$ cat config.mk
export PLATFORM = ihp-sg13g2
export DESIGN_NAME = ascon_out_serializer
export DESIGN_NICKNAME = d
export VERILOG_FILES = /design/src/rtl/ascon_out_serializer.sv
export SDC_FILE = /design/constraint.sdc
export NUM_CORES = 1
export LEC_CHECK = 0
export BUFFER_PORTS_ARGS = -buffer_cell sg13g2_buf_2
export CORE_MARGIN = 20
export CORE_UTILIZATION = 54
export DETAILED_ROUTE_END_ITERATION = 7
export HOLD_SLACK_MARGIN = 0.08
export PLACE_DENSITY_LB_ADDON = 0.05
export RECOVER_POWER = 25
export SLEW_MARGIN = 20
export SYNTH_ARGS = -nofsm -noshare
export SYNTH_HDL_FRONTEND = slang
export SYNTH_SLANG_ARGS = --single-unit
$ cat constraint.sdc
create_clock -name clk -period 1.6 [get_ports clk]
set_input_delay 0.48 -clock clk [delete_from_list [all_inputs] [get_ports clk]]
set_output_delay 0.48 -clock clk [all_outputs]
set_load 0.005 [all_outputs]
$ cat src/rtl/ascon_out_serializer.sv
// Ascon output serializer: ciphertext words and the final tag leave as a
// byte stream, MSB first, under a read_ack handshake.
// Optional macro: ASCON_OUT_SKID_EN adds a second word register (zero bubble).
module ascon_out_serializer #(
    parameter int TAG_BYTES = 16
) (
    input  logic         clk,
    input  logic         rst_n,
    input  logic         clear,
    input  logic [63:0]  s_tdata,
    input  logic         s_tvalid,
    output logic         s_tready,
    input  logic         s_tlast,
    input  logic [3:0]   s_tbytes,
    input  logic [127:0] tag_tdata,
    input  logic         tag_tvalid,
    output logic         tag_tready,
    output logic [7:0]   byte_out,
    output logic         out_valid,
    input  logic         read_ack,
    output logic         busy,
    output logic         tag_phase
);

    typedef enum logic [1:0] {
        IDLE,
        CT,
        WAIT_TAG,
        TAG
    } state_e;

    state_e        state_q, state_d;
    logic [127:0]  data_q, data_d;
    logic [4:0]    cnt_q, cnt_d;
    logic          last_q, last_d;
    logic          full_q, full_d;
    logic          out_valid_q, out_valid_d;
    logic          tag_phase_q, tag_phase_d;
    logic          s_tready_q, s_tready_d;
    logic          tag_tready_q, tag_tready_d;

`ifdef ASCON_OUT_SKID_EN
    logic [63:0]   skid_q, skid_d;
    logic [4:0]    skid_cnt_q, skid_cnt_d;
    logic          skid_last_q, skid_last_d;
    logic          skid_full_q, skid_full_d;
`endif

    logic          ack;
    logic          s_fire;
    logic          t_fire;
    logic [4:0]    nbytes;

    assign ack    = read_ack && out_valid_q;
    assign s_fire = s_tvalid && s_tready_q;
    assign t_fire = tag_tvalid && tag_tready_q;

    // Out-of-range byte counts mean a full word.
    assign nbytes = (s_tbytes == 4'd0 || s_tbytes > 4'd8)
                    ? 5'd8 : {1'b0, s_tbytes};

    // Next-state: word/tag loading, byte advance and state transitions.
    always_comb begin
        state_d      = state_q;
        data_d       = data_q;
        cnt_d        = cnt_q;
        last_d       = last_q;
        full_d       = full_q;
        out_valid_d  = out_valid_q;
        tag_phase_d  = tag_phase_q;
`ifdef ASCON_OUT_SKID_EN
        skid_d       = skid_q;
        skid_cnt_d   = skid_cnt_q;
        skid_last_d  = skid_last_q;
        skid_full_d  = skid_full_q;
`endif
        if (clear) begin
            state_d     = IDLE;
            data_d      = '0;
            cnt_d       = '0;
            last_d      = 1'b0;
            full_d      = 1'b0;
            out_valid_d = 1'b0;
            tag_phase_d = 1'b0;
`ifdef ASCON_OUT_SKID_EN
            skid_d      = '0;
            skid_cnt_d  = '0;
            skid_last_d = 1'b0;
            skid_full_d = 1'b0;
`endif
        end else begin
            unique case (state_q)
                IDLE: begin
                    if (s_fire) begin
                        data_d      = {s_tdata, 64'h0};
                        cnt_d       = nbytes;
                        last_d      = s_tlast;
                        full_d      = 1'b1;
                        out_valid_d = 1'b1;
                        state_d     = CT;
                    end else if (tag_tvalid) begin
                        state_d = WAIT_TAG;
                    end
                end
                CT: begin
                    if (ack) begin
                        if (cnt_q == 5'd1) begin
                            full_d      = 1'b0;
                            out_valid_d = 1'b0;
                            if (last_q) begin
                                state_d = WAIT_TAG;
                            end
`ifdef ASCON_OUT_SKID_EN
                            else if (skid_full_q) begin
                                data_d      = {skid_q, 64'h0};
                                cnt_d       = skid_cnt_q;
                                last_d      = skid_last_q;
                                full_d      = 1'b1;
                                out_valid_d = 1'b1;
                                skid_full_d = 1'b0;
                            end
`endif
                        end else begin
                            data_d = {data_q[119:0], 8'h00};
                            cnt_d  = cnt_q - 5'd1;
                        end
                    end
                    if (s_fire) begin
`ifdef ASCON_OUT_SKID_EN
                        if (full_d) begin
                            skid_d      = s_tdata;
                            skid_cnt_d  = nbytes;
                            skid_last_d = s_tlast;
                            skid_full_d = 1'b1;
                        end else begin
                            data_d      = {s_tdata, 64'h0};
                            cnt_d       = nbytes;
                            last_d      = s_tlast;
                            full_d      = 1'b1;
                            out_valid_d = 1'b1;
                        end
`else
                        data_d      = {s_tdata, 64'h0};
                        cnt_d       = nbytes;
                        last_d      = s_tlast;
                        full_d      = 1'b1;
                        out_valid_d = 1'b1;
`endif
                    end
                end
                WAIT_TAG: begin
                    if (t_fire) begin
                        data_d      = tag_tdata;
                        cnt_d       = 5'(TAG_BYTES);
                        last_d      = 1'b0;
                        out_valid_d = 1'b1;
                        tag_phase_d = 1'b1;
                        state_d     = TAG;
                    end
                end
                TAG: begin
                    if (ack) begin
                        if (cnt_q == 5'd1) begin
                            data_d      = '0;
                            cnt_d       = '0;
                            out_valid_d = 1'b0;
                            tag_phase_d = 1'b0;
                            state_d     = IDLE;
                        end else begin
                            data_d = {data_q[119:0], 8'h00};
                            cnt_d  = cnt_q - 5'd1;
                        end
                    end
                end
                default: begin
                    state_d = IDLE;
                end
            endcase
        end
    end

    // Handshake readies follow the next state and register occupancy.
    always_comb begin
`ifdef ASCON_OUT_SKID_EN
        s_tready_d = (state_d == IDLE || state_d == CT)
                     && !skid_full_d && !(full_d && last_d);
`else
        s_tready_d = (state_d == IDLE || state_d == CT) && !full_d;
`endif
        tag_tready_d = (state_d == WAIT_TAG);
    end

    // State and registered outputs.
    always_ff @(posedge clk or negedge rst_n) begin
        if (!rst_n) begin
            state_q      <= IDLE;
            data_q       <= '0;
            cnt_q        <= '0;
            last_q       <= 1'b0;
            full_q       <= 1'b0;
            out_valid_q  <= 1'b0;
            tag_phase_q  <= 1'b0;
            s_tready_q   <= 1'b0;
            tag_tready_q <= 1'b0;
        end else begin
            state_q      <= state_d;
            data_q       <= data_d;
            cnt_q        <= cnt_d;
            last_q       <= last_d;
            full_q       <= full_d;
            out_valid_q  <= out_valid_d;
            tag_phase_q  <= tag_phase_d;
            s_tready_q   <= s_tready_d;
            tag_tready_q <= tag_tready_d;
        end
    end

`ifdef ASCON_OUT_SKID_EN
    // Skid word register.
    always_ff @(posedge clk or negedge rst_n) begin
        if (!rst_n) begin
            skid_q      <= '0;
            skid_cnt_q  <= '0;
            skid_last_q <= 1'b0;
            skid_full_q <= 1'b0;
        end else begin
            skid_q      <= skid_d;
            skid_cnt_q  <= skid_cnt_d;
            skid_last_q <= skid_last_d;
            skid_full_q <= skid_full_d;
        end
    end
`endif

    assign byte_out   = data_q[127:120];
    assign out_valid  = out_valid_q;
    assign tag_phase  = tag_phase_q;
    assign s_tready   = s_tready_q;
    assign tag_tready = tag_tready_q;
    assign busy       = (state_q != IDLE);

endmodule

==> results.json, run 1 <==
{
  "status": "complete, but fails checks",
  "violations": "max-fanout violations",
  "skew_ps": 5.722,
  "fin_nets": 1324,
  "dr_wl_metal3_mm": 14.43,
  "crit_fanout": 7,
  "critPathKind": "reg -> reg",
  "crit_buf_inv": 4,
  "grt-ovfl-total": 0,
  "clock_path_buffers": 3,
  "root_buffer": "buf_8",
  "finalPower_w": 0.01326,
  "critPathTopFamily": "buffers and inverters",
  "clkSlewWorstSetupHoldPaths_ps": 30,
  "crit_path_end_kind": "flip-flop",
  "rsz0062_at_grt": "no",
  "yosysSeqAreaShare_pct": 51.33,
  "gp_congestion": 0.5961,
  "start_util_pct": 55.16,
  "drc_errors": 0,
  "postSynthAreaPerCell_sq_um": 17.53,
  "synthFlopType": "dfrbpq_1",
  "dpl.cell_count": 1066,
  "chipWidth_um": 197.9,
  "wl_per_cell_um": 29.17,
  "place_hpwl_mm": 26.71,
  "cts_tree": "built",
  "slew_headroom_pct": 88.76,
  "cp_data_required_time_ps": 1850,
  "viasPerCell": 6.319,
  "p_int_w": 0.01037,
  "cts_sinks": 141,
  "power.switching_w": 0.002897,
  "layout_common_cells": "buf_2 (239), dfrbpq_1 (141), buf_1 (115)",
  "drt_pass1_iterations": 5,
  "worst_path_max_delay_cell": "dfrbpq_1",
  "antenna_found_initial": 0,
  "critical_path_arrival_ps": 1730,
  "nWellTaps": 0,
  "final-setup-viol-count": 0,
  "ant_nets": 0,
  "rows": 41,
  "start_kind": "flip-flop",
  "maxCapViolCount": 0,
  "syn_inst": 768,
  "power.share.clock_pct": 32.2,
  "instances_no_fill": 1132,
  "swShare_pct": 21.84,
  "path_common_cell": "buf_1",
  "dieArea_sq_um": 39150,
  "power_frac_seq_pct": 49.8,
  "synthesis.area_sq_um": 13460,
  "drv_fanout": 1,
  "slowest_delay_ps": 230,
  "route.metal4.wl_mm": 1.215,
  "drt-initial-drc-count": 421,
  "fin_crit_sh_pct": 92.65,
  "io_buffers": 215,
  "cts_made_buffers": 49,
  "max_freq_mhz": 674.6,
  "hp-class": "in -> reg",
  "ys_warn_count": 1,
  "insertion_delay_ps": 370,
  "vias": 7153,
  "yosysUniqueCellTypes": 30,
  "crit_chain": "nand3b_1, and2_1, a221oi_1, buf_4, buf_1, buf_8, buf_1, mux2_1",
  "grt.total_usage_pct": 11.04,
  "tightest_slew_ps": 281.8,
  "wirelength_mm": 33.03,
  "grt_pass1_vias": 7416,
  "grt_max_degree": 17,
  "antenna_cells": 0,
  "h-tree-depth": 5,
  "fin_crit_ps": 1482,
  "ys_ff_latch": 141,
  "areaGrowthSynthToFinish_pct": 29.89,
  "final_common_cell": "buf_2",
  "leakagePower_nw": 568.3,
  "pin_count": 216,
  "hold_viol": 0,
  "wl_metal2_mm": 17.35,
  "coreArea_sq_um": 24400,
  "drive_above_1_share_pct": 28.53,
  "drv_slew": 0,
  "fp.dieH_um": 197.9,
  "combinationalPowerShare_pct": 18.0,
  "syn_nets": 971,
  "grt_pass1_wl_mm": 49.98,
  "power-per-cell-area_nw_per_um2": 758.8,
  "vdd_drop_max_mv": 18.35
}
==> cells in the mapped netlist, drive strengths merged (2+ instances only) <==
| master | number | area (sq um) |
|---|---|---|
| a21o | 5 | 63.50 |
| a21oi | 66 | 604.2 |
| a221oi | 44 | 638.7 |
| a22oi | 80 | 867.9 |
| and2 | 51 | 462.7 |
| and3 | 2 | 25.40 |
| buf | 83 | 1168 |
| dfrbpq | 141 | 6907 |
| inv | 19 | 105.2 |
| mux2 | 23 | 417.3 |
| nand2 | 7 | 50.80 |
| nand2b | 44 | 404.6 |
| nand3 | 33 | 299.4 |
| nand4 | 2 | 21.77 |
| nor2 | 65 | 475.4 |
| nor2b | 3 | 27.22 |
| nor3 | 12 | 108.9 |
| o21ai | 82 | 743.9 |
| or2 | 3 | 27.22 |
==> path summary, 6_finish.rpt <==
check	slack, ps	endpoint	depth (start not counted)	start
setup / recovery	120	data_q[88]$_DFFE_PN0P_	8	state_q[1]$_DFF_PN0_
hold / removal	280	data_q[1]$_DFFE_PN0P_	3	tag_tdata[1]
setup reg to reg	120	data_q[88]$_DFFE_PN0P_	8	state_q[1]$_DFF_PN0_
hold reg to reg	290	data_q[91]$_DFFE_PN0P_	2	data_q[91]$_DFFE_PN0P_
max in group asynchronous	620	tag_phase$_DFFE_PN0P_	3	rst_n
min in group asynchronous	630	data_q[12]$_DFFE_PN0P_	2	rst_n
==> worst register-to-register path, delay by kind of cell (launching register included) <==
family                 cells  stage delay (ps)
and+or+nand+nor            2              290
muxes                      1              180
DFF                        1              230
buffers and inverters      4              480
AOI/OAI and AO/OA          1              190
==> layer usage <==
| layer | vias to the layer above | global-route usage (%) | share of wire, % |
|---|---|---|---|
| Metal5 | - | 0 | 0.088 |
| Metal2 | 3317 | 27.95 | 53 |
| Metal4 | 4 | 0.3187 | 3.7 |
| Metal3 | 216 | 17.15 | 44 |
| Metal1 | 3616 | - | - |
==> state kept, by name (all words and copies together), names as in the netlist <==
signal and flops:
data_q 128, cnt_q 5, state_q 2, full_q 1, last_q 1, out_valid 1
s_tready 1, tag_phase 1, tag_tready 1
==> power by group through the flow <==
stage | Combinational, W | Clock (W) | Sequential, W
4_1_cts | 0.00236 | 0.00430 | 0.00661
6_report | 0.00239 | 0.00427 | 0.00661
2_1_floorplan | 0.00171 | 0 | 0.00646
3_5_place_dp | 0.00234 | 0 | 0.00664
3_3_place_gp | 0.00227 | 0 | 0.00662
5_1_grt | 0.00262 | 0.00447 | 0.00668
==> metrics by stage <==
step                      TNS [ps]  worst slack (ps)  hold slack (ps)  cell area (sq um)  utilization [%]
after global placement      -948.1            -75.06            281.3              15910            65.19
after floorplan                  0             163.5            264.6              13460                -
final                            0             117.6            278.8              17480            71.65
after CTS                        0             114.5            260.1              17480            71.65
after detailed placement     -5743            -120.6            282.5              15910            65.19
after global routing             0             4.649            252.2              17480            71.65
==> what timing repair did <==
item	in CTS	in global routing
hold buffers	0	0
setup buffers	0	4
setup endpoints to repair	0	1
gates resized for setup	0	1
==> final cells by class <==
class | instances | area [sq um]
clock buffer | 49 | 1504
clock inverter | 13 | 70.76
fill | 1126 | 6918
inverter | 19 | 105.2
multi-input combinational | 525 | 5278
sequential | 141 | 6907
timing repair buffer | 385 | 3616
==> cell families after synthesis <==
logic type,share of synthesized area (%)
multiplexers,3.101
AO/OA/AOI/OAI,21.69
buffers and inverters,9.466
AND/OR/NAND/NOR,14.41
flip-flops,51.33
No activity file was read; power rests on OpenSTA's default activity.
==> run 2, diff against run 1 <==
Settings changed: PLACE_DENSITY from default to 0.8, PLACE_DENSITY_LB_ADDON 0.05 to default, SKIP_LAST_GASP from default to 1.
==> results.json, run 2 (synthesized netlist as in run 1, its figures left out) <==
{
  "maxCapViolCount": 0,
  "skew_ps": 5.438,
  "final-seq-area_sq_um": 6907,
  "cts_made_buffers": 49,
  "slew_headroom_pct": 89.08,
  "chipWidth_um": 197.9,
  "ant_nets": 0,
  "drt-initial-drc-count": 445,
  "nWellTaps": 0,
  "grt_pass1_wl_mm": 51.03,
  "antenna_found_initial": 0,
  "crit_path_end_kind": "flip-flop",
  "fin_nets": 1317,
  "areaGrowthSynthToFinish_pct": 29.36,
  "multiInputGateArea_sq_um": 5278,
  "drc_errors": 0,
  "insertion_delay_ps": 370,
  "max_freq_mhz": 689.3,
  "critical_path_arrival_ps": 1670,
  "clkSlewWorstSetupHoldPaths_ps": 20,
  "power-per-cell-area_nw_per_um2": 762.9,
  "antenna_cells": 0,
  "place_ws_ps": -40.65,
  "fin_util_pct": 71.36,
  "start_util_pct": 55.16,
  "status": "complete, but fails checks",
  "grt_pass1_vias": 7282,
  "whs_ps": 276.4,
  "n_fill_cell": 1080,
  "ff2ff_path_depth": 8,
  "fin_crit_sh_pct": 90.67,
  "power_frac_seq_pct": 49.8,
  "grt.total_usage_pct": 11.35,
  "cts_resized": 0,
  "hold_viol": 0,
  "combinationalPowerShare_pct": 18.1,
  "rsz0062_at_grt": "no",
  "critPathTopFamily": "buffers and inverters",
  "root_buffer": "buf_8",
  "clock_path_buffers": 3,
  "r2r_end": "data_q[119]$_DFFE_PN0P_",
  "setup_slack_ps": 149.3,
  "crit_buf_inv": 4,
  "crit_fanout": 7,
  "dieArea_sq_um": 39150,
  "min_to": "data_q[3]$_DFFE_PN0P_",
  "reg2reg_from": "state_q[0]$_DFF_PN0_",
  "final_common_cell": "buf_2",
  "fin_crit_ps": 1451,
  "power.share.clock_pct": 32.1,
  "start_kind": "flip-flop",
  "coreArea_sq_um": 24400,
  "vdd_drop_max_mv": 10.74,
  "drive_above_1_share_pct": 28.71,
  "rows": 41,
  "cts_tree": "built",
  "viasPerCell": 6.359,
  "leakagePower_nw": 583.3,
  "largest_register_ff_count": 128,
  "worst_path_max_delay_cell": "dfrbpq_1",
  "holdBufCountCts": 0,
  "fp.dieH_um": 197.9,
  "swShare_pct": 21.86,
  "h-tree-depth": 5,
  "drv_slew": 0,
  "tightest_slew_ps": 273.9,
  "grt_max_degree": 17,
  "power.switching_w": 0.002903,
  "drv_fanout": 1,
  "pin_count": 216,
  "rrSetupSlack_ps": 150,
  "crit_chain": "buf_1, a221oi_1, a221oi_1, buf_2, nand2b_2, buf_2, buf_4, o21ai_1",
  "vias": 7154,
  "hp-class": "in -> reg",
  "hold_start": "tag_tdata[3]",
  "wirelength_mm": 33.66,
  "cts_sinks": 141,
  "final-setup-viol-count": 0,
  "worstSetupPathDepth": 8,
  "violations": "max-fanout violations",
  "layout_common_cells": "buf_2 (241), dfrbpq_1 (141), buf_1 (108)",
  "drt_pass1_iterations": 5,
  "io_buffers": 215,
  "cp_data_required_time_ps": 1820,
  "p_int_w": 0.01038,
  "place_hpwl_mm": 26.42,
  "critPathKind": "reg -> reg",
  "reg_top3": "data_q: 128 flops, cnt_q: 5 flops, state_q: 2 flops",
  "finalPower_w": 0.01328,
  "post-cts-setup-buffers": 0,
  "hold_depth": 3,
  "grt-ovfl-total": 0,
  "slowest_delay_ps": 240,
  "gp_congestion": 0.6169,
  "regMostFlops": "data_q",
  "wl_per_cell_um": 29.92
}
## run 2: cell types whose count changed in the layout (fill, tap and decap cells not counted), sizes merged
| cell | change |
|---|---|
| buf | -7 |
## run 2: how the worst max path moves through the flow
stage                         start  slack (ps)                 endpoint
2_1_floorplan                 clear         160  data_q[100]$_DFFE_PN0P_
3_3_place_gp               s_tvalid          -7   data_q[83]$_DFFE_PN0P_
3_5_place_dp               s_tvalid         -40   data_q[71]$_DFFE_PN0P_
4_1_cts        state_q[0]$_DFF_PN0_         160                     busy
5_1_grt        state_q[0]$_DFF_PN0_          70   data_q[34]$_DFFE_PN0P_
6_report       state_q[0]$_DFF_PN0_         150  data_q[119]$_DFFE_PN0P_
## run 2: power groups by stage
stage	clock network [W]	registers [W]	logic (W)
floorplan	0	0.00646	0.00171
global placement	0	0.00662	0.00229
detailed placement	0	0.00663	0.00236
CTS	0.00428	0.00661	0.00239
global route	0.00445	0.00669	0.00263
finish	0.00426	0.00661	0.00241
## run 2: routing by layer
| metal | vias up | track usage [%] | share of wire [%] | wire [um] |
|---|---|---|---|---|
| Metal5 | - | 0 | 0 | 0 |
| Metal3 | 219 | 17.15 | 42 | 14200 |
| Metal1 | 3613 | - | - | - |
| Metal4 | 0 | 0.3642 | 4.2 | 1419 |
| Metal2 | 3322 | 29.32 | 54 | 18040 |
## run 2: through the flow
stage	instance area (sq um)	setup TNS [ps]	std cells
2_1_floorplan	13460	0	768
3_3_place_gp	15850	-30.83	1063
3_5_place_dp	15850	-849.5	1063
4_1_cts	17430	0	1125
5_1_grt	17410	0	1125
6_report	17410	0	1125
## run 2: final cells by class
cell class / instances / area share, %
clock inverters: 13 / 0.4064
clock buffers: 49 / 8.639
inverters: 19 / 0.6044
multi-input cells: 525 / 30.31
flip-flops and latches: 141 / 39.67
repair buffers: 378 / 20.36
## run 2: worst register-to-register path, stage delays in order, from the launching register on
cell and delay [ps]:
dfrbpq_1 240, buf_1 180, a221oi_1 120, a221oi_1 190, buf_2 180, nand2b_2 70, buf_2 100, buf_4 100
o21ai_1 130
==> run 3, diff against run 2 <==
Settings changed: CORE_UTILIZATION 54 to 37, PLACE_DENSITY 0.8 to 0.58.
==> results.json, run 3 (synthesized netlist as in run 1, its figures left out) <==
{
  "insertion_delay_ps": 380,
  "final_common_cell": "buf_2",
  "start_kind": "flip-flop",
  "power-per-cell-area_nw_per_um2": 751.5,
  "root_buffer": "buf_8",
  "clock_path_buffers": 3,
  "hold_viol": 0,
  "final-setup-viol-count": 0,
  "post-cts-setup-buffers": 0,
  "pin_count": 216,
  "drv_slew": 0,
  "cts_sinks": 141,
  "dr_wl_metal3_mm": 15.81,
  "ff2ff_path_depth": 9,
  "combinationalPowerShare_pct": 19.1,
  "gp_congestion": 0.5971,
  "grt_pass1_vias": 7387,
  "wl_per_cell_um": 30.81,
  "layout_common_cells": "buf_2 (242), dfrbpq_1 (141), buf_1 (100)",
  "antenna_found_initial": 0,
  "place_hpwl_mm": 28.34,
  "n_fill_cell": 2054,
  "fin_crit_sh_pct": 94.26,
  "grt_max_degree": 17,
  "critical_path_arrival_ps": 1750,
  "clkSlewWorstSetupHoldPaths_ps": 30,
  "power_frac_seq_pct": 49.0,
  "final-seq-area_sq_um": 6907,
  "r2r_end": "data_q[5]$_DFFE_PN0P_",
  "dieArea_sq_um": 53230,
  "max_freq_mhz": 663.1,
  "cts_tree": "built",
  "grt-ovfl-total": 0,
  "drv_fanout": 1,
  "nWellTaps": 0,
  "violations": "max-fanout violations",
  "p_int_w": 0.01052,
  "holdBufCountCts": 0,
  "viasPerCell": 6.107,
  "coreArea_sq_um": 35300,
  "multiInputGateArea_sq_um": 5278,
  "wl_metal2_mm": 18.56,
  "critPathKind": "reg -> reg",
  "maxCapViolCount": 0,
  "cts_resized": 0,
  "crit_fanout": 8,
  "h-tree-depth": 5,
  "fin_nets": 1331,
  "cts_made_buffers": 49,
  "power.switching_w": 0.002922,
  "chipWidth_um": 230.7,
  "grt_pass1_wl_mm": 52.62,
  "wirelength_mm": 35.09,
  "final.setup.tns_ps": 0,
  "power.share.clock_pct": 31.9,
  "vdd_drop_max_mv": 13.71,
  "grt.total_usage_pct": 8.608,
  "tightest_slew_ps": 296.9,
  "fp.dieH_um": 230.7,
  "areaGrowthSynthToFinish_pct": 32.95,
  "start_util_pct": 38.13,
  "rsz0062_at_grt": "no",
  "hp-class": "in -> reg",
  "drt_pass1_iterations": 5,
  "antenna_cells": 0,
  "crit_path_end_kind": "flip-flop",
  "leakagePower_nw": 1219,
  "status": "complete, but fails checks",
  "io_buffers": 215,
  "whs_ps": 279.0,
  "fin_crit_ps": 1508,
  "drt-initial-drc-count": 340,
  "rrSetupSlack_ps": 90,
  "regMostFlops": "data_q",
  "route.metal4.wl_um": 716,
  "drive_above_1_share_pct": 30.20,
  "crit_start": "state_q[1]$_DFF_PN0_",
  "largest_register_ff_count": 128,
  "cp_data_required_time_ps": 1840,
  "ant_nets": 0,
  "skew_ps": 13.57,
  "endpoint": "data_q[5]$_DFFE_PN0P_",
  "reg_top3": "data_q: 128 flops, cnt_q: 5 flops, state_q: 2 flops",
  "reg2reg_from": "state_q[1]$_DFF_PN0_",
  "rows": 49,
  "slew_headroom_pct": 88.16,
  "drc_errors": 0,
  "swShare_pct": 21.73,
  "vias": 6956
}
## run 3: cell types whose count changed in the layout (fill, tap and decap cells not counted)
cell / change
buf_8: +25
buf_1: -8
buf_4: -5
buf_2: +1
dlygate4sd2_1: +1
## run 3: critical path, cell delays in order, from the launching register on
cell and delay [ps]:
dfrbpq_1 240, nand3b_1 150, and2_1 110, a221oi_1 210, buf_8 160, buf_8 90, buf_8 70, buf_1 150
nand3_1 140, o21ai_1 60
## run 3: cell type report
| class | count | area share [%] |
|---|---|---|
| Clock inverter | 13 | 0.3955 |
| Timing Repair Buffer | 392 | 22.51 |
| Inverter | 19 | 0.5881 |
| Clock buffer | 49 | 8.406 |
| Multi-Input combinational cell | 525 | 29.50 |
| Sequential cell | 141 | 38.60 |
## run 3: worst min path at each step
stage                       startpoint                       to  slack, ps  depth (start not counted)
6_report                  tag_tdata[0]    data_q[0]$_DFFE_PN0P_        280                          3
5_1_grt                   tag_tdata[0]    data_q[0]$_DFFE_PN0P_        240                          3
4_1_cts                   tag_tdata[0]    data_q[0]$_DFFE_PN0P_        250                          3
3_5_place_dp   data_q[111]$_DFFE_PN0P_  data_q[111]$_DFFE_PN0P_        280                          2
3_3_place_gp   data_q[112]$_DFFE_PN0P_  data_q[112]$_DFFE_PN0P_        280                          2
2_1_floorplan  data_q[125]$_DFFE_PN0P_  data_q[125]$_DFFE_PN0P_        260                          2
## run 3: power groups by stage
stage | Combinational [W] | Sequential, W | Clock, W
after floorplan | 0.00171 | 0.00646 | 0
after global placement | 0.00253 | 0.00664 | 0
after detailed placement | 0.00257 | 0.00664 | 0
after CTS | 0.00258 | 0.00661 | 0.00432
after global routing | 0.00283 | 0.00668 | 0.00451
final | 0.00256 | 0.00659 | 0.00429
## run 3: per-layer routing
layer	GRT usage, %	share of wire (%)
Metal2	21.24	53
Metal4	0	2.0
Metal5	0	0.0057
Metal3	13.96	45
## run 3: per-stage QoR
step	instances	utilization (%)	setup slack [ps]	instance area, sq um	total power, W
after floorplan	768	-	163.5	13460	0.008164
after global placement	1074	46.26	-18.79	16330	0.009172
after detailed placement	1077	46.32	-136.1	16350	0.009206
after CTS	1139	50.78	87.14	17920	0.01351
after global routing	1139	50.70	7.309	17890	0.01402
final	1139	50.70	91.86	17890	0.01345
